This run uses the ASAP7 PDK with modified .lib files. The gates' delay, capacitance and power values were changed, so the results differ from those of the original ASAP7. The other PDK files (.lef, .gds, wire RC) are unchanged.

### src/rtl/lsu_pkg.sv
// Shared LSU definitions: MMIO window, bus timeout, bus FSM states, access sizes.
package lsu_pkg;

   localparam logic [63:0] LSU_BUS_MAP_ADDR_LOWER = 64'h1000_0000;
   localparam logic [63:0] LSU_BUS_MAP_ADDR_UPPER = 64'h2000_0000;
   localparam int unsigned LSU_BUS_TIMEOUT        = 255;

   typedef enum logic [1:0] {
      BUS_IDLE = 2'd0,
      BUS_REQ  = 2'd1,
      BUS_RESP = 2'd2
   } bus_state_e;

   localparam logic [1:0] SIZE_B = 2'd0;
   localparam logic [1:0] SIZE_H = 2'd1;
   localparam logic [1:0] SIZE_W = 2'd2;
   localparam logic [1:0] SIZE_D = 2'd3;

endpackage

### src/rtl/lsu_load_align.sv
// Shifts read data down to byte lane 0 and sign/zero extends it to XLEN.
module lsu_load_align
   import lsu_pkg::*;
#(
   parameter int unsigned XLEN     = 64,
   parameter int unsigned DATA_LEN = 32,
   parameter int unsigned OFF_W    = 2
) (
   input  logic [DATA_LEN-1:0] data_i,
   input  logic [OFF_W-1:0]    off_i,
   input  logic [1:0]          size_i,
   input  logic                sign_i,
   output logic [XLEN-1:0]     data_o
);

   logic [XLEN-1:0] shifted;

   // Lane shift followed by extension from the access's top bit
   always_comb begin
      shifted = XLEN'(data_i) >> {off_i, 3'b000};
      data_o  = shifted;
      unique case (size_i)
         SIZE_B:  data_o = {{(XLEN-8){sign_i & shifted[7]}}, shifted[7:0]};
         SIZE_H:  data_o = {{(XLEN-16){sign_i & shifted[15]}}, shifted[15:0]};
         SIZE_W:  data_o = {{(XLEN-32){sign_i & shifted[31]}}, shifted[31:0]};
         default: data_o = shifted;
      endcase
   end

endmodule

### src/rtl/lsu_bus_router.sv
// Routes LSQ requests to the dcache or, inside the MMIO window, to Wishbone.
module lsu_bus_router
   import lsu_pkg::*;
#(
   parameter int unsigned VIRTUAL_ADDR_LEN   = 39,
   parameter int unsigned XLEN               = 64,
   parameter int unsigned LSU_LSQ_SIZE_WIDTH = 3,
   parameter int unsigned WB_DATA_LEN        = 32,
   parameter logic [63:0] BUS_MAP_ADDR_LOWER = LSU_BUS_MAP_ADDR_LOWER,
   parameter logic [63:0] BUS_MAP_ADDR_UPPER = LSU_BUS_MAP_ADDR_UPPER,
   parameter int unsigned BUS_TIMEOUT        = LSU_BUS_TIMEOUT
) (
   input  logic                          clk,
   input  logic                          rstn,
   input  logic                          flush,
   input  logic                          lsq_req_valid_i,
   output logic                          lsq_req_ready_o,
   input  logic                          lsq_req_opcode_i,
   input  logic                          lsq_req_sign_i,
   input  logic [1:0]                    lsq_req_size_i,
   input  logic [VIRTUAL_ADDR_LEN-1:0]   lsq_req_addr_i,
   input  logic [XLEN-1:0]               lsq_req_data_i,
   input  logic [LSU_LSQ_SIZE_WIDTH-1:0] lsq_req_lsq_index_i,
   output logic                          lsq_resp_valid_o,
   input  logic                          lsq_resp_ready_i,
   output logic [LSU_LSQ_SIZE_WIDTH-1:0] lsq_resp_lsq_index_o,
   output logic [XLEN-1:0]               lsq_resp_data_o,
   output logic                          lsq_resp_err_o,
   output logic                          dcache_req_valid_o,
   input  logic                          dcache_req_ready_i,
   output logic                          dcache_req_opcode_o,
   output logic                          dcache_req_sign_o,
   output logic [1:0]                    dcache_req_size_o,
   output logic [VIRTUAL_ADDR_LEN-1:0]   dcache_req_addr_o,
   output logic [XLEN-1:0]               dcache_req_data_o,
   output logic [LSU_LSQ_SIZE_WIDTH-1:0] dcache_req_lsq_index_o,
   input  logic                          dcache_resp_valid_i,
   input  logic [LSU_LSQ_SIZE_WIDTH-1:0] dcache_resp_lsq_index_i,
   input  logic [XLEN-1:0]               dcache_resp_data_i,
   output logic                          dcache_resp_ready_o,
   output logic                          wb_cyc_o,
   output logic                          wb_stb_o,
   output logic                          wb_we_o,
   output logic [VIRTUAL_ADDR_LEN-1:0]   wb_adr_o,
   output logic [WB_DATA_LEN-1:0]        wb_dat_o,
   output logic [WB_DATA_LEN/8-1:0]      wb_sel_o,
   input  logic                          wb_ack_i,
   input  logic                          wb_err_i,
   input  logic [WB_DATA_LEN-1:0]        wb_dat_i
);

   localparam int unsigned WB_BYTES = WB_DATA_LEN / 8;
   localparam int unsigned OFF_W    = $clog2(WB_BYTES);
   localparam int unsigned CNT_W    = $clog2(BUS_TIMEOUT + 1);

   bus_state_e                    state_q, state_d;
   logic                          cyc_q, cyc_d;
   logic                          we_q, we_d;
   logic [VIRTUAL_ADDR_LEN-1:0]   adr_q, adr_d;
   logic [WB_DATA_LEN-1:0]        dat_q, dat_d;
   logic [WB_BYTES-1:0]           sel_q, sel_d;
   logic [OFF_W-1:0]              off_q, off_d;
   logic [1:0]                    size_q, size_d;
   logic                          sign_q, sign_d;
   logic [LSU_LSQ_SIZE_WIDTH-1:0] idx_q, idx_d;
   logic [CNT_W-1:0]              cnt_q, cnt_d;
   logic [XLEN-1:0]               rdata_q, rdata_d;
   logic                          err_q, err_d;

   logic                          map_to_bus;
   logic                          bus_accept;
   logic                          misaligned;
   logic [OFF_W-1:0]              req_off;
   logic [3:0]                    size_bytes;
   logic [XLEN-1:0]               load_data;
   logic                          buf_valid;

   lsu_load_align #(
      .XLEN     (XLEN),
      .DATA_LEN (WB_DATA_LEN),
      .OFF_W    (OFF_W)
   ) u_load_align (
      .data_i (wb_dat_i),
      .off_i  (off_q),
      .size_i (size_q),
      .sign_i (sign_q),
      .data_o (load_data)
   );

   // Address decode, dcache pass-through and bus acceptance checks
   always_comb begin
      map_to_bus = (64'(lsq_req_addr_i) >= BUS_MAP_ADDR_LOWER) &&
                   (64'(lsq_req_addr_i) <  BUS_MAP_ADDR_UPPER);
      req_off    = lsq_req_addr_i[OFF_W-1:0];
      size_bytes = 4'd1 << lsq_req_size_i;
      misaligned = (32'(size_bytes) > WB_BYTES) ||
                   ((req_off & OFF_W'(size_bytes - 4'd1)) != '0);
      bus_accept = lsq_req_valid_i && map_to_bus && (state_q == BUS_IDLE) && !flush;

      dcache_req_valid_o     = lsq_req_valid_i && !map_to_bus;
      dcache_req_opcode_o    = lsq_req_opcode_i;
      dcache_req_sign_o      = lsq_req_sign_i;
      dcache_req_size_o      = lsq_req_size_i;
      dcache_req_addr_o      = lsq_req_addr_i;
      dcache_req_data_o      = lsq_req_data_i;
      dcache_req_lsq_index_o = lsq_req_lsq_index_i;
      lsq_req_ready_o        = map_to_bus ? ((state_q == BUS_IDLE) && !flush)
                                          : dcache_req_ready_i;
   end

   // State and bus/response registers
   always_ff @(posedge clk) begin
      if (!rstn) begin
         state_q <= BUS_IDLE;
         cyc_q   <= 1'b0;
         we_q    <= 1'b0;
         adr_q   <= '0;
         dat_q   <= '0;
         sel_q   <= '0;
         off_q   <= '0;
         size_q  <= '0;
         sign_q  <= 1'b0;
         idx_q   <= '0;
         cnt_q   <= '0;
         rdata_q <= '0;
         err_q   <= 1'b0;
      end else begin
         state_q <= state_d;
         cyc_q   <= cyc_d;
         we_q    <= we_d;
         adr_q   <= adr_d;
         dat_q   <= dat_d;
         sel_q   <= sel_d;
         off_q   <= off_d;
         size_q  <= size_d;
         sign_q  <= sign_d;
         idx_q   <= idx_d;
         cnt_q   <= cnt_d;
         rdata_q <= rdata_d;
         err_q   <= err_d;
      end
   end

   // Next-state and datapath capture; error beats ack, flush overrides all
   always_comb begin
      state_d = state_q;
      cyc_d   = cyc_q;
      we_d    = we_q;
      adr_d   = adr_q;
      dat_d   = dat_q;
      sel_d   = sel_q;
      off_d   = off_q;
      size_d  = size_q;
      sign_d  = sign_q;
      idx_d   = idx_q;
      cnt_d   = cnt_q;
      rdata_d = rdata_q;
      err_d   = err_q;
      unique case (state_q)
         BUS_IDLE: begin
            if (bus_accept) begin
               idx_d  = lsq_req_lsq_index_i;
               size_d = lsq_req_size_i;
               sign_d = lsq_req_sign_i;
               off_d  = req_off;
               if (misaligned) begin
                  state_d = BUS_RESP;
                  rdata_d = '0;
                  err_d   = 1'b1;
               end else begin
                  state_d = BUS_REQ;
                  cyc_d   = 1'b1;
                  we_d    = lsq_req_opcode_i;
                  adr_d   = {lsq_req_addr_i[VIRTUAL_ADDR_LEN-1:OFF_W], {OFF_W{1'b0}}};
                  sel_d   = WB_BYTES'((9'd1 << size_bytes) - 9'd1) << req_off;
                  dat_d   = WB_DATA_LEN'(lsq_req_data_i) << {req_off, 3'b000};
                  cnt_d   = '0;
               end
            end
         end
         BUS_REQ: begin
            cnt_d = cnt_q + 1'b1;
            if (wb_err_i || (cnt_q == CNT_W'(BUS_TIMEOUT))) begin
               state_d = BUS_RESP;
               cyc_d   = 1'b0;
               rdata_d = '0;
               err_d   = 1'b1;
            end else if (wb_ack_i) begin
               cyc_d   = 1'b0;
               state_d = we_q ? BUS_IDLE : BUS_RESP;
               rdata_d = load_data;
               err_d   = 1'b0;
            end
         end
         BUS_RESP: begin
            if (lsq_resp_ready_i) state_d = BUS_IDLE;
         end
         default: state_d = BUS_IDLE;
      endcase
      if (flush) begin
         state_d = BUS_IDLE;
         cyc_d   = 1'b0;
      end
   end

   // Registered bus outputs and response arbitration with buffer priority
   always_comb begin
      wb_cyc_o             = cyc_q;
      wb_stb_o             = cyc_q;
      wb_we_o              = we_q;
      wb_adr_o             = adr_q;
      wb_dat_o             = dat_q;
      wb_sel_o             = sel_q;
      buf_valid            = (state_q == BUS_RESP);
      lsq_resp_valid_o     = buf_valid || dcache_resp_valid_i;
      lsq_resp_lsq_index_o = buf_valid ? idx_q : dcache_resp_lsq_index_i;
      lsq_resp_data_o      = buf_valid ? rdata_q : dcache_resp_data_i;
      lsq_resp_err_o       = buf_valid && err_q;
      dcache_resp_ready_o  = lsq_resp_ready_i && !buf_valid;
   end

endmodule
### config.mk
export PLATFORM = asap7
export DESIGN_NAME = lsu_bus_router
export DESIGN_NICKNAME = d
export VERILOG_FILES = /design/src/rtl/lsu_pkg.sv /design/src/rtl/lsu_load_align.sv /design/src/rtl/lsu_bus_router.sv
export SDC_FILE = /design/constraint.sdc
export NUM_CORES = 1
export LEC_CHECK = 0
export BC_NLDM_LIB_FILES = /design/modified/asap7sc7p5t_AO_RVT_FF_nldm_211120.lib /design/modified/asap7sc7p5t_INVBUF_RVT_FF_nldm_220122.lib /design/modified/asap7sc7p5t_OA_RVT_FF_nldm_211120.lib /design/modified/asap7sc7p5t_SIMPLE_RVT_FF_nldm_211120.lib /design/modified/asap7sc7p5t_SEQ_RVT_FF_nldm_220123.lib
export BUFFER_PORTS_ARGS = -buffer_cell BUFx4_ASAP7_75t_R
export CORE_ASPECT_RATIO = 1.75
export CORE_MARGIN = 1
export CORE_UTILIZATION = 51
export CORNER = BC
export CTS_CLUSTER_DIAMETER = 50
export DETAILED_ROUTE_END_ITERATION = 16
export PLACE_DENSITY = 0.95
export SYNTH_ARGS = -nofsm -noshare
export SYNTH_HDL_FRONTEND = slang
export SYNTH_SLANG_ARGS = --single-unit
### constraint.sdc
# times in ps, capacitances in fF
create_clock -name clk -period 440 [get_ports clk]
set_input_delay 44 -clock clk [delete_from_list [all_inputs] [get_ports clk]]
set_output_delay 44 -clock clk [all_outputs]
set_load 0.5 [all_outputs]
### asap7_excerpts/config.mk
# Some lines of asap7/config.mk
# A value set with ?= is a default, which the design's own settings replace.
export DONT_USE_CELLS          = *x1p*_ASAP7* *xp*_ASAP7*
export DONT_USE_CELLS          += SDF* ICG*
export PLACE_DENSITY ?= 0.60
export MIN_ROUTING_LAYER       ?= M2
export MIN_CLK_ROUTING_LAYER   ?= M4
export MAX_ROUTING_LAYER       ?= M7
### asap7_excerpts/tech.lef
# Some lines of asap7/lef/asap7_tech_1x_201209.lef
LAYER M1
  TYPE ROUTING ;
  DIRECTION VERTICAL ;
  PITCH 0.036 ;
  WIDTH 0.018 ;
END M1
LAYER M2
  TYPE ROUTING ;
  DIRECTION HORIZONTAL ;
  WIDTH 0.018 ;
  PITCH 0.045 0.036 ;
END M2
LAYER M3
  TYPE ROUTING ;
  DIRECTION VERTICAL ;
  PITCH 0.036 ;
  WIDTH 0.018 ;
END M3
LAYER M4
  TYPE ROUTING ;
  DIRECTION HORIZONTAL ;
  PITCH 0.048 ;
  WIDTH 0.024 ;
END M4
LAYER M5
  TYPE ROUTING ;
  DIRECTION VERTICAL ;
  PITCH 0.048 ;
  WIDTH 0.024 ;
END M5
LAYER M6
  TYPE ROUTING ;
  DIRECTION HORIZONTAL ;
  PITCH 0.064 ;
  WIDTH 0.032 ;
END M6
LAYER M7
  TYPE ROUTING ;
  DIRECTION VERTICAL ;
  PITCH 0.064 ;
  WIDTH 0.032 ;
  TYPE ROUTING ;
  DIRECTION VERTICAL ;
END M7
# Some lines of asap7/lef/asap7sc7p5t_28_R_1x_220121a.lef
SITE asap7sc7p5t
  CLASS CORE ;
  SIZE 0.054 BY 0.270 ;
END asap7sc7p5t
### asap7_excerpts/setRC.tcl
# Some lines of asap7/setRC.tcl
# kohm/um and fF/um, for estimates until the routed wires are extracted.
set_layer_rc -layer M2 -resistance 4.62311E-02 -capacitance 1.84542E-01
set_layer_rc -layer M3 -resistance 3.63251E-02 -capacitance 1.53955E-01
set_layer_rc -layer M4 -resistance 2.03083E-02 -capacitance 1.89434E-01
set_layer_rc -layer M5 -resistance 1.93005E-02 -capacitance 1.71593E-01
set_layer_rc -layer M6 -resistance 1.18619E-02 -capacitance 1.76146E-01
set_layer_rc -layer M7 -resistance 1.25311E-02 -capacitance 1.47030E-01
set_wire_rc -signal -resistance 3.23151E-02 -capacitance 1.73323E-01
set_wire_rc -clock -resistance 5.13971E-02 -capacitance 1.44549E-01
### asap7_excerpts/modified/cells.lib
/* modified .lib: these are not the original PDK's values */
/* Excerpt of the modified library that the flow read. It holds, for a selection of cell families,
   the type with the most instances after synthesis of the first run. Some cells of the worst setup
   path after layout of the first run are included. Some of that path's arcs have their delay table,
   with only the index points near the path's slews and loads. Of an arc's conditions, only those
   that set its delay on the path are kept. Further tables are examples, with their first few index
   points only. All files have the units and conditions of the first. Other cells, attributes and
   tables are omitted. */
/* /design/modified/asap7sc7p5t_AO_RVT_FF_nldm_211120.lib (modified) */
library (asap7sc7p5t_AO_RVT_FF_nldm_211120) {
  delay_model : table_lookup;
  capacitive_load_unit (1,ff);
  leakage_power_unit : "1pW";
  time_unit : "1ps";
  voltage_unit : "1V";
  nom_voltage : 0.77;
  lu_table_template (delay_template_7x7_x1) {
    variable_1 : input_net_transition;
    variable_2 : total_output_net_capacitance;
  }
  power_lut_template (power_template_7x7_x1) {
    variable_1 : input_transition_time;
    variable_2 : total_output_net_capacitance;
  }
  cell (AO21x1_ASAP7_75t_R) {
    area : 0.08748;
    leakage_power () {
      value : 91.0368;
    }
    pin (Y) {
      direction : output;
      function : "(A1 * A2) + (B)";
      timing () {
        related_pin : "B";
        timing_sense : positive_unate;
        timing_type : combinational;
        when : "(!A1 * A2)";
        cell_fall (delay_template_7x7_x1) {
          index_1 ("80, 160");
          index_2 ("0.72, 1.44");
          values ( \
            "22.5587, 24.623", \
            "29.043, 31.3026" \
          );
        }
      }
      internal_power () {
        related_pin : "B";
        when : "(!A1 * !A2)";
        rise_power (power_template_7x7_x1) {
          index_1 ("5, 10, 20");
          index_2 ("0.72, 1.44, 2.88");
          values ( \
            "0.133282, 0.139553, 0.14499", \
            "0.126883, 0.132042, 0.13767", \
            "0.123136, 0.127813, 0.133756" \
          );
        }
      }
    }
    pin (A1) {
      direction : input;
      capacitance : 0.651008;
    }
    pin (A2) {
      direction : input;
      capacitance : 0.665882;
    }
    pin (B) {
      direction : input;
      capacitance : 0.666186;
    }
  }
}
/* /design/modified/asap7sc7p5t_INVBUF_RVT_FF_nldm_220122.lib (modified) */
library (asap7sc7p5t_INVBUF_RVT_FF_nldm_211120) {
  lu_table_template (delay_template_7x7_x1) {
    variable_1 : input_net_transition;
    variable_2 : total_output_net_capacitance;
  }
  power_lut_template (power_template_7x7_x1) {
    variable_1 : input_transition_time;
    variable_2 : total_output_net_capacitance;
  }
  cell (BUFx2_ASAP7_75t_R) {
    area : 0.0729;
    leakage_power () {
      value : 93.9369;
    }
    pin (Y) {
      direction : output;
      function : "A";
      internal_power () {
        related_pin : "A";
        rise_power (power_template_7x7_x1) {
          index_1 ("5, 10");
          index_2 ("1.44, 2.88, 5.76");
          values ( \
            "0.166727, 0.174336, 0.182411", \
            "0.161737, 0.168362, 0.17605" \
          );
        }
      }
    }
    pin (A) {
      direction : input;
      capacitance : 0.640517;
    }
  }
  cell (BUFx6f_ASAP7_75t_R) {
    area : 0.1458;
    pin (Y) {
      direction : output;
      function : "A";
      timing () {
        related_pin : "A";
        timing_sense : positive_unate;
        timing_type : combinational;
        cell_rise (delay_template_7x7_x1) {
          index_1 ("10, 20");
          index_2 ("46.08, 92.16, 184.32");
          values ( \
            "28.5308, 46.4629, 82.0768", \
            "30.7852, 48.6292, 84.1989" \
          );
        }
      }
    }
    pin (A) {
      direction : input;
      capacitance : 1.47981;
    }
  }
  cell (INVx1_ASAP7_75t_R) {
    area : 0.04374;
    leakage_power () {
      value : 20.8744;
    }
    pin (Y) {
      direction : output;
      function : "!A";
      timing () {
        related_pin : "A";
        timing_sense : negative_unate;
        timing_type : combinational;
        cell_fall (delay_template_7x7_x1) {
          index_1 ("10, 20, 40, 80");
          index_2 ("0.72, 1.44, 2.88");
          values ( \
            "5.37849, 7.22241, 10.3464", \
            "6.77167, 9.24578, 13.0666", \
            "8.50943, 11.8452, 17.0118", \
            "10.5616, 15.0377, 21.8591" \
          );
        }
      }
    }
    pin (A) {
      direction : input;
      capacitance : 0.724739;
    }
  }
}
/* /design/modified/asap7sc7p5t_OA_RVT_FF_nldm_211120.lib (modified) */
library (asap7sc7p5t_OA_RVT_FF_nldm_211120) {
  lu_table_template (delay_template_7x7_x1) {
    variable_1 : input_net_transition;
    variable_2 : total_output_net_capacitance;
  }
  cell (OA211x2_ASAP7_75t_R) {
    area : 0.11664;
    leakage_power () {
      value : 98.883;
    }
    pin (Y) {
      direction : output;
      function : "(A1 * B * C) + (A2 * B * C)";
      timing () {
        related_pin : "A1";
        timing_sense : positive_unate;
        timing_type : combinational;
        cell_rise (delay_template_7x7_x1) {
          index_1 ("5, 10");
          index_2 ("1.44, 2.88");
          values ( \
            "17.4231, 20.0191", \
            "18.7008, 21.2108" \
          );
        }
      }
    }
    pin (A1) {
      direction : input;
      capacitance : 0.487049;
    }
    pin (A2) {
      direction : input;
      capacitance : 0.513377;
    }
    pin (B) {
      direction : input;
      capacitance : 0.393315;
    }
    pin (C) {
      direction : input;
      capacitance : 0.402535;
    }
  }
}
/* /design/modified/asap7sc7p5t_SIMPLE_RVT_FF_nldm_211120.lib (modified) */
library (asap7sc7p5t_SIMPLE_RVT_FF_nldm_250407) {
  lu_table_template (delay_template_7x7) {
    variable_1 : input_net_transition;
    variable_2 : total_output_net_capacitance;
  }
  cell (AND2x2_ASAP7_75t_R) {
    area : 0.08748;
    cell_leakage_power : 100.528;
    leakage_power () {
      value : 100.528;
    }
    pin (Y) {
      direction : output;
      function : "(A * B)";
      timing () {
        related_pin : "A";
        timing_sense : positive_unate;
        timing_type : combinational;
        cell_rise (delay_template_7x7) {
          index_1 ("5, 10, 20");
          index_2 ("1.44, 2.88");
          values ( \
            "9.96866, 11.6756", \
            "10.634, 12.3393", \
            "11.8215, 13.5359" \
          );
        }
      }
    }
    pin (A) {
      direction : input;
      capacitance : 0.508974;
    }
    pin (B) {
      direction : input;
      capacitance : 0.51931;
    }
  }
  cell (NAND2x1_ASAP7_75t_R) {
    area : 0.08748;
    cell_leakage_power : 41.623;
    leakage_power () {
      value : 41.623;
    }
    pin (Y) {
      direction : output;
      function : "(!A) + (!B)";
    }
    pin (A) {
      direction : input;
      capacitance : 0.949502;
    }
    pin (B) {
      direction : input;
      capacitance : 0.950884;
    }
  }
  cell (NAND2x2_ASAP7_75t_R) {
    area : 0.1458;
    pin (Y) {
      direction : output;
      function : "(!A) + (!B)";
      timing () {
        related_pin : "B";
        timing_sense : negative_unate;
        timing_type : combinational;
        cell_rise (delay_template_7x7) {
          index_1 ("20, 40");
          index_2 ("1.44, 2.88");
          values ( \
            "9.76349, 12.4462", \
            "12.9319, 16.4189" \
          );
        }
      }
    }
    pin (A) {
      direction : input;
      capacitance : 1.8472;
    }
    pin (B) {
      direction : input;
      capacitance : 1.95515;
    }
  }
  cell (NOR2x1_ASAP7_75t_R) {
    area : 0.08748;
    cell_leakage_power : 27.5237;
    leakage_power () {
      value : 27.5237;
    }
    pin (Y) {
      direction : output;
      function : "(!A * !B)";
      timing () {
        related_pin : "B";
        timing_sense : negative_unate;
        timing_type : combinational;
        cell_fall (delay_template_7x7) {
          index_1 ("80, 160");
          index_2 ("23.04, 46.08");
          values ( \
            "64.0384, 105.666", \
            "82.7908, 125.947" \
          );
        }
      }
    }
    pin (A) {
      direction : input;
      capacitance : 0.926024;
    }
    pin (B) {
      direction : input;
      capacitance : 0.938561;
    }
  }
  cell (OR3x1_ASAP7_75t_R) {
    area : 0.08748;
    cell_leakage_power : 65.526;
    leakage_power () {
      value : 65.526;
    }
    pin (Y) {
      direction : output;
      function : "(A) + (B) + (C)";
      timing () {
        related_pin : "A";
        timing_sense : positive_unate;
        timing_type : combinational;
        cell_rise (delay_template_7x7) {
          index_1 ("5, 10");
          index_2 ("0.72, 1.44");
          values ( \
            "9.28654, 11.2215", \
            "10.5947, 12.5321" \
          );
        }
      }
    }
    pin (A) {
      direction : input;
      capacitance : 0.692917;
    }
    pin (B) {
      direction : input;
      capacitance : 0.649978;
    }
    pin (C) {
      direction : input;
      capacitance : 0.685044;
    }
  }
  cell (TIELOx1_ASAP7_75t_R) {
    area : 0.04374;
    cell_leakage_power : 0.973785;
    leakage_power () {
      value : 0.973785;
    }
    pin (L) {
      direction : output;
      function : "0";
    }
  }
  cell (XOR2x2_ASAP7_75t_R) {
    area : 0.16038;
    cell_leakage_power : 100.941;
    leakage_power () {
      value : 100.941;
    }
    pin (Y) {
      direction : output;
      function : "(A * !B) + (!A * B)";
      timing () {
        related_pin : "A";
        timing_sense : non_unate;
        timing_type : combinational;
        cell_rise (delay_template_7x7) {
          index_1 ("5, 10");
          index_2 ("1.44, 2.88");
          values ( \
            "16.6643, 18.5294", \
            "17.7229, 19.5909" \
          );
        }
      }
    }
    pin (A) {
      direction : input;
      capacitance : 0.91616;
    }
    pin (B) {
      direction : input;
      capacitance : 0.995201;
    }
  }
}
/* /design/modified/asap7sc7p5t_SEQ_RVT_FF_nldm_220123.lib (modified) */
library (asap7sc7p5t_SEQ_RVT_FF_nldm_220123) {
  lu_table_template (delay_template_7x7) {
    variable_1 : input_net_transition;
    variable_2 : total_output_net_capacitance;
  }
  power_lut_template (passive_power_template_7x1) {
    variable_1 : input_transition_time;
  }
  cell (DFFHQNx1_ASAP7_75t_R) {
    area : 0.2916;
    leakage_power () {
      value : 167.275;
    }
    pin (QN) {
      direction : output;
      function : "IQN";
      timing () {
        related_pin : "CLK";
        timing_sense : non_unate;
        timing_type : rising_edge;
        cell_rise (delay_template_7x7) {
          index_1 ("5, 10, 20");
          index_2 ("2.88, 5.76");
          values ( \
            "45.5102, 55.265", \
            "47.1573, 56.934", \
            "49.9376, 59.694" \
          );
        }
      }
    }
    pin (CLK) {
      direction : input;
      capacitance : 0.391508;
      internal_power () {
        when : "(!D * !QN)";
        fall_power (passive_power_template_7x1) {
          index_1 ("5, 10, 20");
          values ( \
            "0.635046, 0.62992, 0.625358" \
          );
        }
      }
    }
    pin (D) {
      direction : input;
      capacitance : 0.466012;
    }
    ff (IQN,IQNN) {
      clocked_on : "CLK";
      next_state : "!D";
    }
  }
}
Results with the modified .lib:
# Yosys cells after proc, flatten, opt, wreduce, memory -nomap -nowiden
# Index checks and enable logic that the tools add are counted.
# word_totals
regBits,158
out_inout_bits,260
wordCells,93
in_bits,218
# op_classes
n_eq_ne,10
add_sub_neg,3
mux,28
n_lt_le_gt_ge,3
shifts,5
bitwise_logic,6
reduce_logical,25
# ops
cell,count
two-way mux 64 bit,5
case mux 64 bit (3 select lines),1
case mux 64 bit (2 select lines),1
>> shifter 32 x 5 -> 64 bit,1
greater-or-equal comparator 39 x 29 -> 1 bit (second input constant),1
less-than comparator 39 x 30 -> 1 bit (second input constant),1
left shift 32 x 5 -> 32 bit,1
two-way mux 8 bit,2
case mux 8 bit (2 select lines),1
two-way mux 2 bit,6
AND reduction 3 bit,3
adder 8 x 1 -> 8 bit (second input constant),1
== test 8 bit (second input constant),1
logical AND 1 bit,8
two-way mux 1 bit,8
!= test 2 bit (second input constant),4
AND reduction 4 bit,2
case mux 2 bit (3 select lines),1
== test 2 x 1 -> 1 bit (second input constant),2
== test 2 bit (second input constant),2
greater-than comparator 4 x 3 -> 1 bit (second input constant),1
logical NOT 2 bit,2
case mux 1 bit (2 select lines),2
nonzero test 2 bit,2
other kinds (14),21

# Longest topological paths before layout
# Gate-level depths: netlist of the first run.
# depth
word_depth,8
ltp_mapped,10
depth_no_buf,6

# Hierarchy
# Synthesis of the first run repeated with hierarchy kept, for this count alone.
# hier_totals
hier_cells,1350
hier_area_um2,157.114
# by_module_without_submodules
mod,cells_per_inst,area_each_um2,instances
lsu_bus_router,1190,142.286,1
lsu_load_align,160,14.828,1

# Worst setup path before layout of the first run
# OpenSTA, ideal clock, no wires.
# synth_timing
path_type,register to register
start,reg state_q[1]
end,reg adr_q[26] (netlist: wb_adr_o[26])
arrival_ps,210.1
path_buffers,3
path_stages_with_launch,10
period_less_slack_ps,226.2
t_required_ps,423.9
setup_slack_ps,213.8
path_cell_list,DFFHQNx1 -> NAND2x1 -> OR3x1 -> OR3x1 -> BUFx6f -> OR3x1 -> BUFx6f -> BUFx2 -> NAND2x1 -> OA211x2
# synth_between
elab_chain_cells,4
# synth_rtl
element,line_no,text
from (decl),lsu_bus_router.sv:56,"bus_state_e state_q, state_d;"
from (signal assigned),lsu_bus_router.sv:128,state_q <= state_d;
logical NOT 2 bit (*),"lsu_bus_router.sv:98, lsu_bus_router.sv:159",
logical AND 1 bit (2 in series),lsu_bus_router.sv:98,bus_accept = lsq_req_valid_i && map_to_bus && (state_q == BUS_IDLE) && !flush;
AND reduction 3 bit (no source line) (*),--,
to (signal assigned),lsu_bus_router.sv:131,adr_q <= adr_d;
to (decl),lsu_bus_router.sv:59,"logic [VIRTUAL_ADDR_LEN-1:0] adr_q, adr_d;"
# Mark *: on every way between the ends. The rest lies on a longest branch, timed or not.
# A chain may end at the register's enable or synchronous reset.

# Worst setup path after layout of the first run
# layout_timing
start,reg state_q[1]
end,out lsq_resp_data_o[55]
# layout_between
elab_chain_cells,2
# layout_rtl
element,line_no,text
== test 2 bit,lsu_bus_router.sv:214,buf_valid = (state_q == BUS_RESP);
two-way mux 64 bit,lsu_bus_router.sv:217,lsq_resp_data_o = buf_valid ? rdata_q : dcache_resp_data_i;
to (decl),lsu_bus_router.sv:27,"output logic [XLEN-1:0] lsq_resp_data_o,"
# Every way passes these cells.

# Cells and area after synthesis of the first run, for the excerpt's cell types
# synth_cell_usage
cell,count,total_area_um2
BUFx2,175,12.758
AO21x1,143,12.510
DFFHQNx1,127,37.033
INVx1,109,4.768
AND2x2,69,6.036
OA211x2,60,6.998
NAND2x1,59,5.161
NOR2x1,58,5.074
OR3x1,15,1.312
BUFx6f,4,0.583
XOR2x2,2,0.321
TIELOx1,1,0.044
other types (18),151,16.854
total,973,109.452

# Worst setup path after layout of the first run, arc by arc
# Loads are pin plus wire capacitance. Wire resistance can move a delay away from a plain table lookup.
# layout_path_start
path_type,register to output
launch_clk_at_ps,52.5
# layout_path_arcs
cell,pins,edge_in_out,wire_delay_in_ps,input_transition_ps,output_load_fF,cell_delay_ps,t_out_ps
DFFHQNx1,CLK->QN,rise->rise,0.0,9.3,4.61,52.7,105.1
INVx1,A->Y,rise->fall,0.3,39.5,2.85,16.7,122.1
NAND2x2,B->Y,fall->rise,0.2,21.1,1.54,10.1,132.4
BUFx6f,A->Y,rise->rise,0.1,15.0,73.71,22.3,154.8
NOR2x1,B->Y,rise->fall,44.3,148.9,24.89,79.4,278.5
AO21x1,B->Y,fall->fall,9.9,125.4,0.71,26.2,314.6
BUFx4,A->Y,fall->fall,0.0,8.0,1.04,15.6,330.3
# layout_path_end
arrival_ps,330.4
t_required_ps,396.0
setup_slack_ps,65.6

Results with the modified .lib:
==> run summary, run 1 <==
RSZ-0062 raised after global routing -> false
Yosys top cell area share -> 33.8%
Inserted Diodes -> 0
Synthesis Warnings -> 1
Starting Density -> 51.8%
most numerous cell in the Yosys netlist -> BUFx2_ASAP7_75t_R
leading post-synthesis cells by cell area -> DFFHQNx1_ASAP7_75t_R 34%, BUFx2_ASAP7_75t_R 12%, AO21x1_ASAP7_75t_R 11%
Worst Setup Start Kind -> flop
Routed Antenna Nets -> 0
setup slack on the worst flop-to-flop path -> 125 ps
async set or reset register ratio after synthesis -> 0%
fraction of the yosys area taken by sequential cells -> 33.8%
combined area of the multi-input logic cells -> 54.1 um^2
worst-path maximum fanout -> 90
number of endpoints failing setup at the final stage -> 0
power density over the cells -> 6360 mW/mm^2
FILL cells -> 1034
post-placement cell count -> 1353
Relative slew margins -> 51.5%
final weighted congestion of routability-driven global placement -> 0.569
start of the worst register-to-register path -> state_q[0]
post-cts repair resize count -> 0
total buffers and inverters traversed by the critical path -> 3
sequence of cells on the critical path -> INVx1 -> NAND2x2 -> BUFx6f -> NOR2x1 -> AO21x1 -> BUFx4
path class of the lowest-slack min-delay path -> input pin to flop
data arrival time of the critical path -> 330 ps
cell type of the slowest stage on the worst timing path -> NOR2x1_ASAP7_75t_R
I/O pin count -> 478
number of design rule violations left after detail routing -> 0
M3 wire len -> 1620 um
root buf cell -> BUFx4_ASAP7_75t_R
number of global-route vias before repair -> 9259
Layout Cells excl Fill -> 1385
maximum VDD drop -> 4.19 mV
number of vias per cell -> 7.01
fraction of the cycle the final worst path needs -> 85.1%
maximum single-stage delay on the critical path -> 79 ps
post-synth cell types -> 30
main flop type after synthesis -> DFFHQNx1_ASAP7_75t_R
number of violations of the max-capacitance limit -> 0
overflow left after global routing -> 0
sum of internal, switching and leakage power -> 943 uW
hold violation total from the final report -> 0
routed length on M2 -> 866 um
count of mapped cells out of synthesis -> 973
flip-flop and latch area -> 37.0 um^2
width of the chip -> 13.1 um
Peak Freq -> 2670 MHz
first-pass GRT wire length -> 4730 um
buffers inserted during post-CTS setup optimization -> 0
Util after Layout -> 70.2%
maximum number of pins on one net before global-route repair -> 118
mean instance size in the synthesized netlist -> 0.112 um^2
average routed wire per standard cell -> 2.31 um
number of clock sinks -> 127
top cells by count, synth -> 175 x BUFx2_ASAP7_75t_R, 143 x AO21x1_ASAP7_75t_R, 127 x DFFHQNx1_ASAP7_75t_R, 109 x INVx1_ASAP7_75t_R, 69 x AND2x2_ASAP7_75t_R
final-layout setup total negative slack -> 0 ps
die outline area -> 280 um^2
violation count after the first detailed-route iteration -> 355
Vert. Die Dim -> 21.4 um
cts bufs inserted -> 17
hold wc startpoint -> lsq_req_data_i[4]
total of flip-flops plus latches after synthesis -> 127
Area Growth Syn to Fin -> 35.5%
cell taking the most area after synthesis -> DFFHQNx1_ASAP7_75t_R
worst path required time -> 396 ps
post-synthesis instance area -> 109 um^2
depth of the worst register-to-register path -> 9
final worst path period need -> 374 ps
kind of end point of the critical path -> output pin
M4 routed wirelength -> 427 um
H-tree levels -> 4
number of cells on the worst hold path -> 2
clock tree buffer depth -> 2
routed wire length -> 3200 um
P_leak -> 0.103 uW
Std-Cell Rows -> 71
pin slew with the least headroom to its limit -> 155 ps
endpoint of the worst hold path -> wb_dat_o[4]
clock skew after layout -> 4.14 ps
total number of vias -> 9713
# port buffers -> 411
Core Area -> 211 um^2
Crit Path Category -> flop to output pin
register clock-pin slew on the reported worst setup and hold paths -> 9 ps
reg-to-reg endpoint -> wb_adr_o[24]
overall fraction of global-route tracks in use -> 13.4%
post-cts hold buffer count -> 0
Pins Over Slew Limit -> 0
share of post-route cells with drive strength above 1 -> 48.3%
detailed placer's ending HPWL -> 2640 um
CTS tree -> built
result of the run -> finished, final reports clean
Top delay family on crit path -> simple AND/OR/NAND/NOR gates
drt first pass iters -> 4
net count reported at finish -> 1448
clock latency at the later pin of the worst-skew pair -> 54 ps
## flip-flops by register name, summed over array words and instances, names as in the netlist, 3 cells and up
name,cells
cnt_q,8
rdata_q,33
wb_adr_o,37
wb_sel_o,4
idx_q,3
wb_dat_o,32
## how the worst max path moves through the flow
| stage | from | to | depth (start not counted) |
|---|---|---|---|
| 3_3_place_gp | lsq_req_addr_i[36] | wb_adr_o[22] | 9 |
| 3_5_place_dp | lsq_req_addr_i[36] | wb_adr_o[18] | 9 |
| 4_1_cts | state_q[1] | lsq_resp_data_o[55] | 6 |
| 2_1_floorplan | state_q[1] | wb_adr_o[26] | 9 |
| 6_report | state_q[1] | lsq_resp_data_o[55] | 6 |
| 5_1_grt | state_q[1] | lsq_resp_data_o[55] | 6 |
## worst register-to-register path: cells and delay by family (launching register included)
| kind | cells | stage delay [ps] |
|---|---|---|
| DFF | 1 | 38 |
| AOI/OAI and AO/OA | 1 | 19 |
| and+or+nand+nor | 5 | 146 |
| buffers and inverters | 3 | 104 |
## cells in the final DEF, fill, tap and decap left out, types with 16 or more instances in the layout
master and count:
OA211x2_ASAP7_75t_R 60, AND3x1_ASAP7_75t_R 41, AO21x1_ASAP7_75t_R 143, DFFHQNx1_ASAP7_75t_R 127
NAND2x1_ASAP7_75t_R 58, BUFx10_ASAP7_75t_R 16, AND2x2_ASAP7_75t_R 69, AO32x1_ASAP7_75t_R 33
NOR2x1_ASAP7_75t_R 58, INVx1_ASAP7_75t_R 109, BUFx4_ASAP7_75t_R 412
## layout make-up
type,count,share of cell area [%]
Clock buffer,23,3.20
Tap cell,142,2.79
Clock inverter,9,0.482
Multi-Input combinational cell,554,36.5
Inverter,109,3.22
Timing Repair Buffer,419,28.8
Tie cell,2,0.0590
Sequential cell,127,25.0
## logic make-up after synthesis
group / synth area share [%]
AO/OA/AOI/OAI: 28.1
XOR/XNOR: 0.293
buffers and inverters: 16.8
flip-flops: 33.8
other: 0.0400
AND/OR/NAND/NOR: 21.0
## where the power goes
group	switching, uW	total (uW)	internal, uW
registers	0.0170	381	381
logic	56.6	156	99.7
clock network	175	406	232
## through the flow
step / area (um^2) / setup slack, ps / hold slack, ps
floorplan: 109 / 214 / 35.6
global placement: 143 / 129 / 36.6
detailed placement: 143 / 128 / 36.7
CTS: 148 / 94.6 / 3.93
global route: 148 / 70.3 / 1.18
finish: 148 / 65.6 / 3.86
## metal layers
layer / up-vias / share of wire (%) / global-route usage (%)
M7: - / 0 / 0
M1: 3692 / - / -
M6: 0 / 0.031 / 0.0471
M2: 4924 / 27 / 22.4
M3: 809 / 51 / 29.3
M4: 284 / 13 / 6.37
M5: 4 / 8.9 / 7.00
No activity file was read; power rests on OpenSTA's default activity.
==> run 2, diff against run 1 <==
Settings changed: CAP_MARGIN from default to 10, PLACE_DENSITY 0.95 to 0.89.
Results with the modified .lib:
==> run 2 against run 1 <==
  * Sequential share of layout area rose by 0.10 points
  * Fmax up 5.3%
  * Clock skew down 0.099 ps
  * Design area down 0.40%
  * Count of clock-buffer cells in the layout fell by 1
  * Via count is 1.4% lower
  * Critical path depth increased by 1
  * Die area unchanged
  * Final cell count shrank 0.14%
  * Largest cell class unchanged
  * Highest routed layer unchanged
==> run summary, run 2 (same netlist as run 1, synthesis figures left out) <==
result of the run -> finished, final reports clean (unchanged)
number of vias per cell -> 6.92 (was 7.01)
share of post-route cells with drive strength above 1 -> 48.2% (was 48.3%)
Relative slew margins -> 46.5% (was 51.5%)
pin slew with the least headroom to its limit -> 171 ps (was 155 ps)
register clock-pin slew on the reported worst setup and hold paths -> 10 ps (was 9 ps)
part of the power in combinational logic -> 17.2% (was 16.6%)
Starting Density -> 51.8% (unchanged)
data arrival time of the critical path -> 312 ps (was 330 ps)
H-tree levels -> 4 (unchanged)
final worst path period need -> 356 ps (was 374 ps)
Routed Antenna Nets -> 0 (unchanged)
number of endpoints failing setup at the final stage -> 0 (unchanged)
CTS tree -> built (unchanged)
total buffers and inverters traversed by the critical path -> 4 (was 3)
Std-Cell Rows -> 71 (unchanged)
cell type of the slowest stage on the worst timing path -> NOR2x1_ASAP7_75t_R (unchanged)
die outline area -> 280 um^2 (unchanged)
Peak Freq -> 2810 MHz (was 2670 MHz)
Worst Setup Start Kind -> flop (unchanged)
commonest non-fill, non-tap cells in the layout -> 412 x BUFx4_ASAP7_75t_R, 143 x AO21x1_ASAP7_75t_R, 127 x DFFHQNx1_ASAP7_75t_R, 109 x INVx1_ASAP7_75t_R, 69 x AND2x2_ASAP7_75t_R (unchanged)
worst-path maximum fanout -> 90 (unchanged)
post-cts repair resize count -> 0 (unchanged)
average routed wire per standard cell -> 2.28 um (was 2.31 um)
maximum VDD drop -> 4.00 mV (was 4.19 mV)
Inserted Diodes -> 0 (unchanged)
maximum number of pins on one net before global-route repair -> 118 (unchanged)
number of clock sinks -> 127 (unchanged)
final weighted congestion of routability-driven global placement -> 0.571 (was 0.569)
path class of the lowest-slack min-delay path -> input pin to flop (unchanged)
I/O pin count -> 478 (unchanged)
switching share of power -> 24.8% (was 24.5%)
post-cts hold buffer count -> 0 (unchanged)
Clock Power Share -> 40.6% (was 43.1%)
M4 routed wirelength -> 437 um (was 427 um)
most common cell after layout, fill and taps aside -> BUFx4_ASAP7_75t_R (unchanged)
clock latency at the later pin of the worst-skew pair -> 55 ps (was 54 ps)
clock tree buffer depth -> 2 (unchanged)
total number of vias -> 9575 (was 9713)
Psw -> 225 uW (was 231 uW)
sequence of cells on the critical path -> INVx1 -> BUFx3 -> NAND2x2 -> BUFx6f -> NOR2x1 -> AO21x1 -> BUFx4 (was INVx1 -> NAND2x2 -> BUFx6f -> NOR2x1 -> AO21x1 -> BUFx4)
width of the chip -> 13.1 um (unchanged)
first-pass GRT wire length -> 4640 um (was 4730 um)
RSZ-0062 raised after global routing -> false (unchanged)
Internal Power -> 680 uW (was 712 uW)
number of flip-flops under the largest register name -> 37 (unchanged)
number of design rule violations left after detail routing -> 0 (unchanged)
# port buffers -> 411 (unchanged)
overall fraction of global-route tracks in use -> 13.2% (was 13.4%)
Core Area -> 211 um^2 (unchanged)
number of global-route vias before repair -> 9133 (was 9259)
root buf cell -> BUFx4_ASAP7_75t_R (unchanged)
number of violations of the max-capacitance limit -> 0 (unchanged)
kind of end point of the critical path -> output pin (unchanged)
net count reported at finish -> 1448 (unchanged)
violation count after the first detailed-route iteration -> 238 (was 355)
maximum single-stage delay on the critical path -> 67 ps (was 79 ps)
power density over the cells -> 6130 mW/mm^2 (was 6360 mW/mm^2)
worst path required time -> 396 ps (about the same)
Crit Path Category -> flop to output pin (unchanged)
routed length on M2 -> 890 um (was 866 um)
Top delay family on crit path -> simple AND/OR/NAND/NOR gates (unchanged)
Flop pwr share -> 42.1% (was 40.4%)
P_leak -> 0.103 uW (about the same)
hold violation total from the final report -> 0 (unchanged)
drt first pass iters -> 4 (unchanged)
Area Growth Syn to Fin -> 34.9% (was 35.5%)
detailed placer's ending HPWL -> 2580 um (was 2640 um)
fraction of the cycle the final worst path needs -> 80.8% (was 85.1%)
Pins Over Slew Limit -> 0 (unchanged)
Vert. Die Dim -> 21.4 um (unchanged)
cts bufs inserted -> 17 (unchanged)
overflow left after global routing -> 0 (unchanged)
routed wire length -> 3150 um (was 3200 um)
final-layout setup total negative slack -> 0 ps (unchanged)
clock skew after layout -> 4.04 ps (was 4.14 ps)
hold slack -> 4.26 ps (was 3.86 ps)
buffers inserted during post-CTS setup optimization -> 0 (unchanged)
M3 wire len -> 1560 um (was 1620 um)
## run 2: per-layer routing
layer / up-vias / global-route usage [%] / share of wire, %
M6: 0 / 0.0942 / 0.032
M2: 4851 / 22.7 / 28
M1: 3690 / - / -
M5: 10 / 6.88 / 8.2
M7: - / 0 / 0
M4: 275 / 6.51 / 14
M3: 749 / 28.1 / 50
## run 2: final cells by class
class	instances	area, um^2
Clock buffer	22	4.18
Clock inverter	8	0.612
Fill cell	1095	63.5
Inverter	109	4.77
Multi-Input combinational cell	554	54.1
Sequential cell	127	37.0
Tap cell	142	4.14
Tie cell	2	0.0875
Timing Repair Buffer	419	42.8
## run 2: worst register-to-register path, stage delays in order (launching register included)
cell and delay [ps]:
DFFHQNx1_ASAP7_75t_R 53, NAND2x1_ASAP7_75t_R 17, OR3x1_ASAP7_75t_R 29, OR3x1_ASAP7_75t_R 24
OR3x2_ASAP7_75t_R 56, BUFx3_ASAP7_75t_R 47, NAND2x1_ASAP7_75t_R 22, OA211x2_ASAP7_75t_R 19
## run 2: per-stage QoR
step	setup slack (ps)	cell area (um^2)	cells	utilization, %	total power, uW
3_3_place_gp	149	143	1353	67.7	546
2_1_floorplan	214	109	974	-	465
3_5_place_dp	150	143	1353	67.7	547
5_1_grt	70.8	148	1383	69.9	924
4_1_cts	90.4	148	1383	69.9	907
6_report	84.3	148	1383	69.9	905
## run 2: power by group through the flow
stage / logic [uW] / clock network (uW) / registers (uW)
final: 156 / 368 / 381
after global routing: 162 / 381 / 381
after CTS: 157 / 369 / 382
after detailed placement: 156 / 0 / 391
after global placement: 155 / 0 / 391
after floorplan: 73.7 / 0 / 391
## run 2: final timing paths
| kind | startpoint | to | depth (start not counted) | slack [ps] |
|---|---|---|---|---|
| setup / recovery | state_q[1] | lsq_resp_data_o[47] | 7 | 84 |
| hold / removal | lsq_req_data_i[5] | wb_dat_o[5] | 2 | 4 |
| setup reg to reg | state_q[1] | wb_cyc_o | 7 | 162 |
| hold reg to reg | rdata_q[21] | rdata_q[21] | 1 | 37 |
==> run 3, diff against run 2 <==
Settings changed: CORE_UTILIZATION 51 to 47, PLACE_DENSITY 0.89 to 0.83.
Clock period 440 ps to 330 ps, I/O delays scaled along.
Results with the modified .lib:
==> run 3 against run 2 <==
  * Global-route usage decreased by 0.40 points
  * Non-clock buffer count increased by 50
  * Total power increased by 45%
  * Clock power increased by 60%
  * Clock skew decreased by 0.090 ps
  * Flip-flop and latch count unchanged
  * Worst setup slack got worse by 49 ps
  * Critical endpoint is now lsq_resp_data_o[16]
  * Final cell count increased by 4.2%
  * Routed wire length increased by 4.6%
  * Sequential share of layout area decreased by 0.84 points
==> run summary, run 3 (same netlist as run 1, synthesis figures left out) <==
Peak Freq -> 3400 MHz
FILL cells -> 1207 (was 1095)
overflow left after global routing -> 0 (unchanged)
worst path required time -> 297 ps (was 396 ps)
worst-path maximum fanout -> 89 (was 90)
Crit Path Category -> flop to output pin (unchanged)
number of vias per cell -> 6.75 (was 6.92)
data arrival time of the critical path -> 261 ps (was 312 ps)
fraction of the cycle the final worst path needs -> 89.2%
path class of the lowest-slack min-delay path -> input pin to flop (unchanged)
kind of end point of the critical path -> output pin (unchanged)
share of post-route cells with drive strength above 1 -> 50.3% (was 48.2%)
register clock-pin slew on the reported worst setup and hold paths -> 9 ps (was 10 ps)
root buf cell -> BUFx4_ASAP7_75t_R (unchanged)
P_leak -> 0.107 uW (was 0.103 uW)
clock skew after layout -> 3.95 ps (was 4.04 ps)
RSZ-0062 raised after global routing -> false (unchanged)
Std-Cell Rows -> 74 (was 71)
worst-case setup margin in the final layout -> 35.7 ps (was 84.3 ps)
number of endpoints failing setup at the final stage -> 0 (unchanged)
cts bufs inserted -> 17 (unchanged)
commonest non-fill, non-tap cells in the layout -> 412 x BUFx4_ASAP7_75t_R, 143 x AO21x1_ASAP7_75t_R, 127 x DFFHQNx1_ASAP7_75t_R, 109 x INVx1_ASAP7_75t_R, 69 x AND2x2_ASAP7_75t_R (unchanged)
post-cts repair resize count -> 0 (unchanged)
Inserted Diodes -> 0 (unchanged)
overall fraction of global-route tracks in use -> 12.8% (was 13.2%)
result of the run -> finished, final reports clean (unchanged)
CTS tree -> built (unchanged)
first-pass GRT wire length -> 4800 um (was 4640 um)
power density over the cells -> 8600 mW/mm^2 (was 6130 mW/mm^2)
setup slack on the worst flop-to-flop path -> 62 ps (was 162 ps)
number of global-route vias before repair -> 9336 (was 9133)
final-layout setup total negative slack -> 0 ps (unchanged)
clock tree buffer depth -> 2 (unchanged)
start of the worst register-to-register path -> state_q[1] (unchanged)
total number of vias -> 9732 (was 9575)
post-cts hold buffer count -> 45 (was 0)
final weighted congestion of routability-driven global placement -> 0.586 (was 0.571)
launch point of the worst path -> state_q[1] (unchanged)
routed wire length -> 3300 um (was 3150 um)
H-tree levels -> 4 (unchanged)
Core Area -> 230 um^2 (was 211 um^2)
number of design rule violations left after detail routing -> 0 (unchanged)
pin slew with the least headroom to its limit -> 142 ps (was 171 ps)
worst setup path endpoint -> lsq_resp_data_o[16] (was lsq_resp_data_o[47])
maximum number of pins on one net before global-route repair -> 90 (was 118)
depth of the worst register-to-register path -> 7 (unchanged)
most common cell after layout, fill and taps aside -> BUFx4_ASAP7_75t_R (unchanged)
net count reported at finish -> 1498 (was 1448)
post-place setup slack -> 75.8 ps (was 150 ps)
Relative slew margins -> 55.7% (was 46.5%)
final worst path period need -> 294 ps
number of flip-flops under the largest register name -> 37 (unchanged)
hold slack -> 3.52 ps (was 4.26 ps)
width of the chip -> 13.5 um (was 13.1 um)
detailed placer's ending HPWL -> 2640 um (was 2580 um)
Vert. Die Dim -> 22.2 um (was 21.4 um)
buffers inserted during post-CTS setup optimization -> 0 (unchanged)
Worst Setup Start Kind -> flop (unchanged)
violation count after the first detailed-route iteration -> 235 (was 238)
Area Growth Syn to Fin -> 39.6% (was 34.9%)
I/O pin count -> 478 (unchanged)
maximum VDD drop -> 4.31 mV (was 4.00 mV)
Util after Layout -> 66.5% (was 69.9%)
number of violations of the max-capacitance limit -> 0 (unchanged)
hold violation total from the final report -> 0 (unchanged)
# port buffers -> 411 (unchanged)
Starting Density -> 47.6% (was 51.8%)
reg-to-reg endpoint -> wb_adr_o[8] (was wb_cyc_o)
Routed Antenna Nets -> 0 (unchanged)
clock latency at the later pin of the worst-skew pair -> 55 ps (about the same)
number of clock sinks -> 127 (unchanged)
die outline area -> 300 um^2 (was 280 um^2)
average routed wire per standard cell -> 2.29 um (was 2.28 um)
drt first pass iters -> 4 (unchanged)
Pins Over Slew Limit -> 0 (unchanged)
[run 3: changes by cell type in the layout (fill, tap and decap cells not counted)]
cell,previous run,this run
BUFx4f_ASAP7_75t_R,3,0
BUFx24_ASAP7_75t_R,0,2
INVx4_ASAP7_75t_R,2,0
INVx3_ASAP7_75t_R,6,4
BUFx2_ASAP7_75t_R,0,48
BUFx5_ASAP7_75t_R,0,1
BUFx3_ASAP7_75t_R,6,11
BUFx12_ASAP7_75t_R,2,5
[run 3: worst max-delay path: stages (launching register included)]
cell and delay, ps:
DFFHQNx1_ASAP7_75t_R 52, INVx1_ASAP7_75t_R 9, BUFx3_ASAP7_75t_R 23, NAND2x2_ASAP7_75t_R 15, BUFx6f_ASAP7_75t_R 28, NOR2x1_ASAP7_75t_R 14, AO21x1_ASAP7_75t_R 16, BUFx4_ASAP7_75t_R 16
[run 3: layout make-up]
class | count | area, um^2 | share of cell area [%]
inverter | 109 | 4.77 | 3.12
sequential | 127 | 37.0 | 24.2
timing repair buffer | 469 | 46.5 | 30.4
clock inverter | 4 | 0.292 | 0.191
tap | 148 | 4.32 | 2.82
tie | 2 | 0.0875 | 0.0573
clock buffer | 28 | 5.74 | 3.76
multi-input combinational | 554 | 54.1 | 35.4
[run 3: worst min path at each step]
| stage | startpoint | end | slack, ps | cells past startpoint |
|---|---|---|---|---|
| after CTS | lsq_req_data_i[6] | wb_dat_o[6] | 0.1 | 3 |
| after floorplan | lsq_req_data_i[0] | wb_dat_o[0] | 33 | 1 |
| after global placement | rdata_q[23] | rdata_q[23] | 37 | 1 |
| final | lsq_req_size_i[0] | size_q[0] | 4 | 2 |
| after global routing | lsq_req_data_i[6] | wb_dat_o[6] | 0.7 | 3 |
| after detailed placement | rdata_q[21] | rdata_q[21] | 37 | 1 |
[run 3: power breakdown]
group / internal (uW) / total [uW] / switching (uW)
combinational: 140 / 218 / 78.6
clock: 365 / 587 / 222
sequential: 508 / 508 / 0.0249
total: 1010 / 1310 / 301
[run 3: routing by layer]
layer / GRT usage, % / vias up / wire length [um]
M1: - / 3792 / -
M2: 21.8 / 4927 / 954
M3: 27.2 / 745 / 1610
M4: 6.82 / 262 / 440
M5: 6.68 / 6 / 293
M6: 0.0646 / 0 / 1
M7: 0 / - / 0
[run 3: stage by stage]
| stage | power, uW | area [um^2] | cells |
|---|---|---|---|
| floorplan | 620 | 109 | 974 |
| global placement | 730 | 143 | 1364 |
| detailed placement | 730 | 143 | 1364 |
| CTS | 1320 | 153 | 1441 |
| global route | 1340 | 153 | 1441 |
| finish | 1310 | 153 | 1441 |
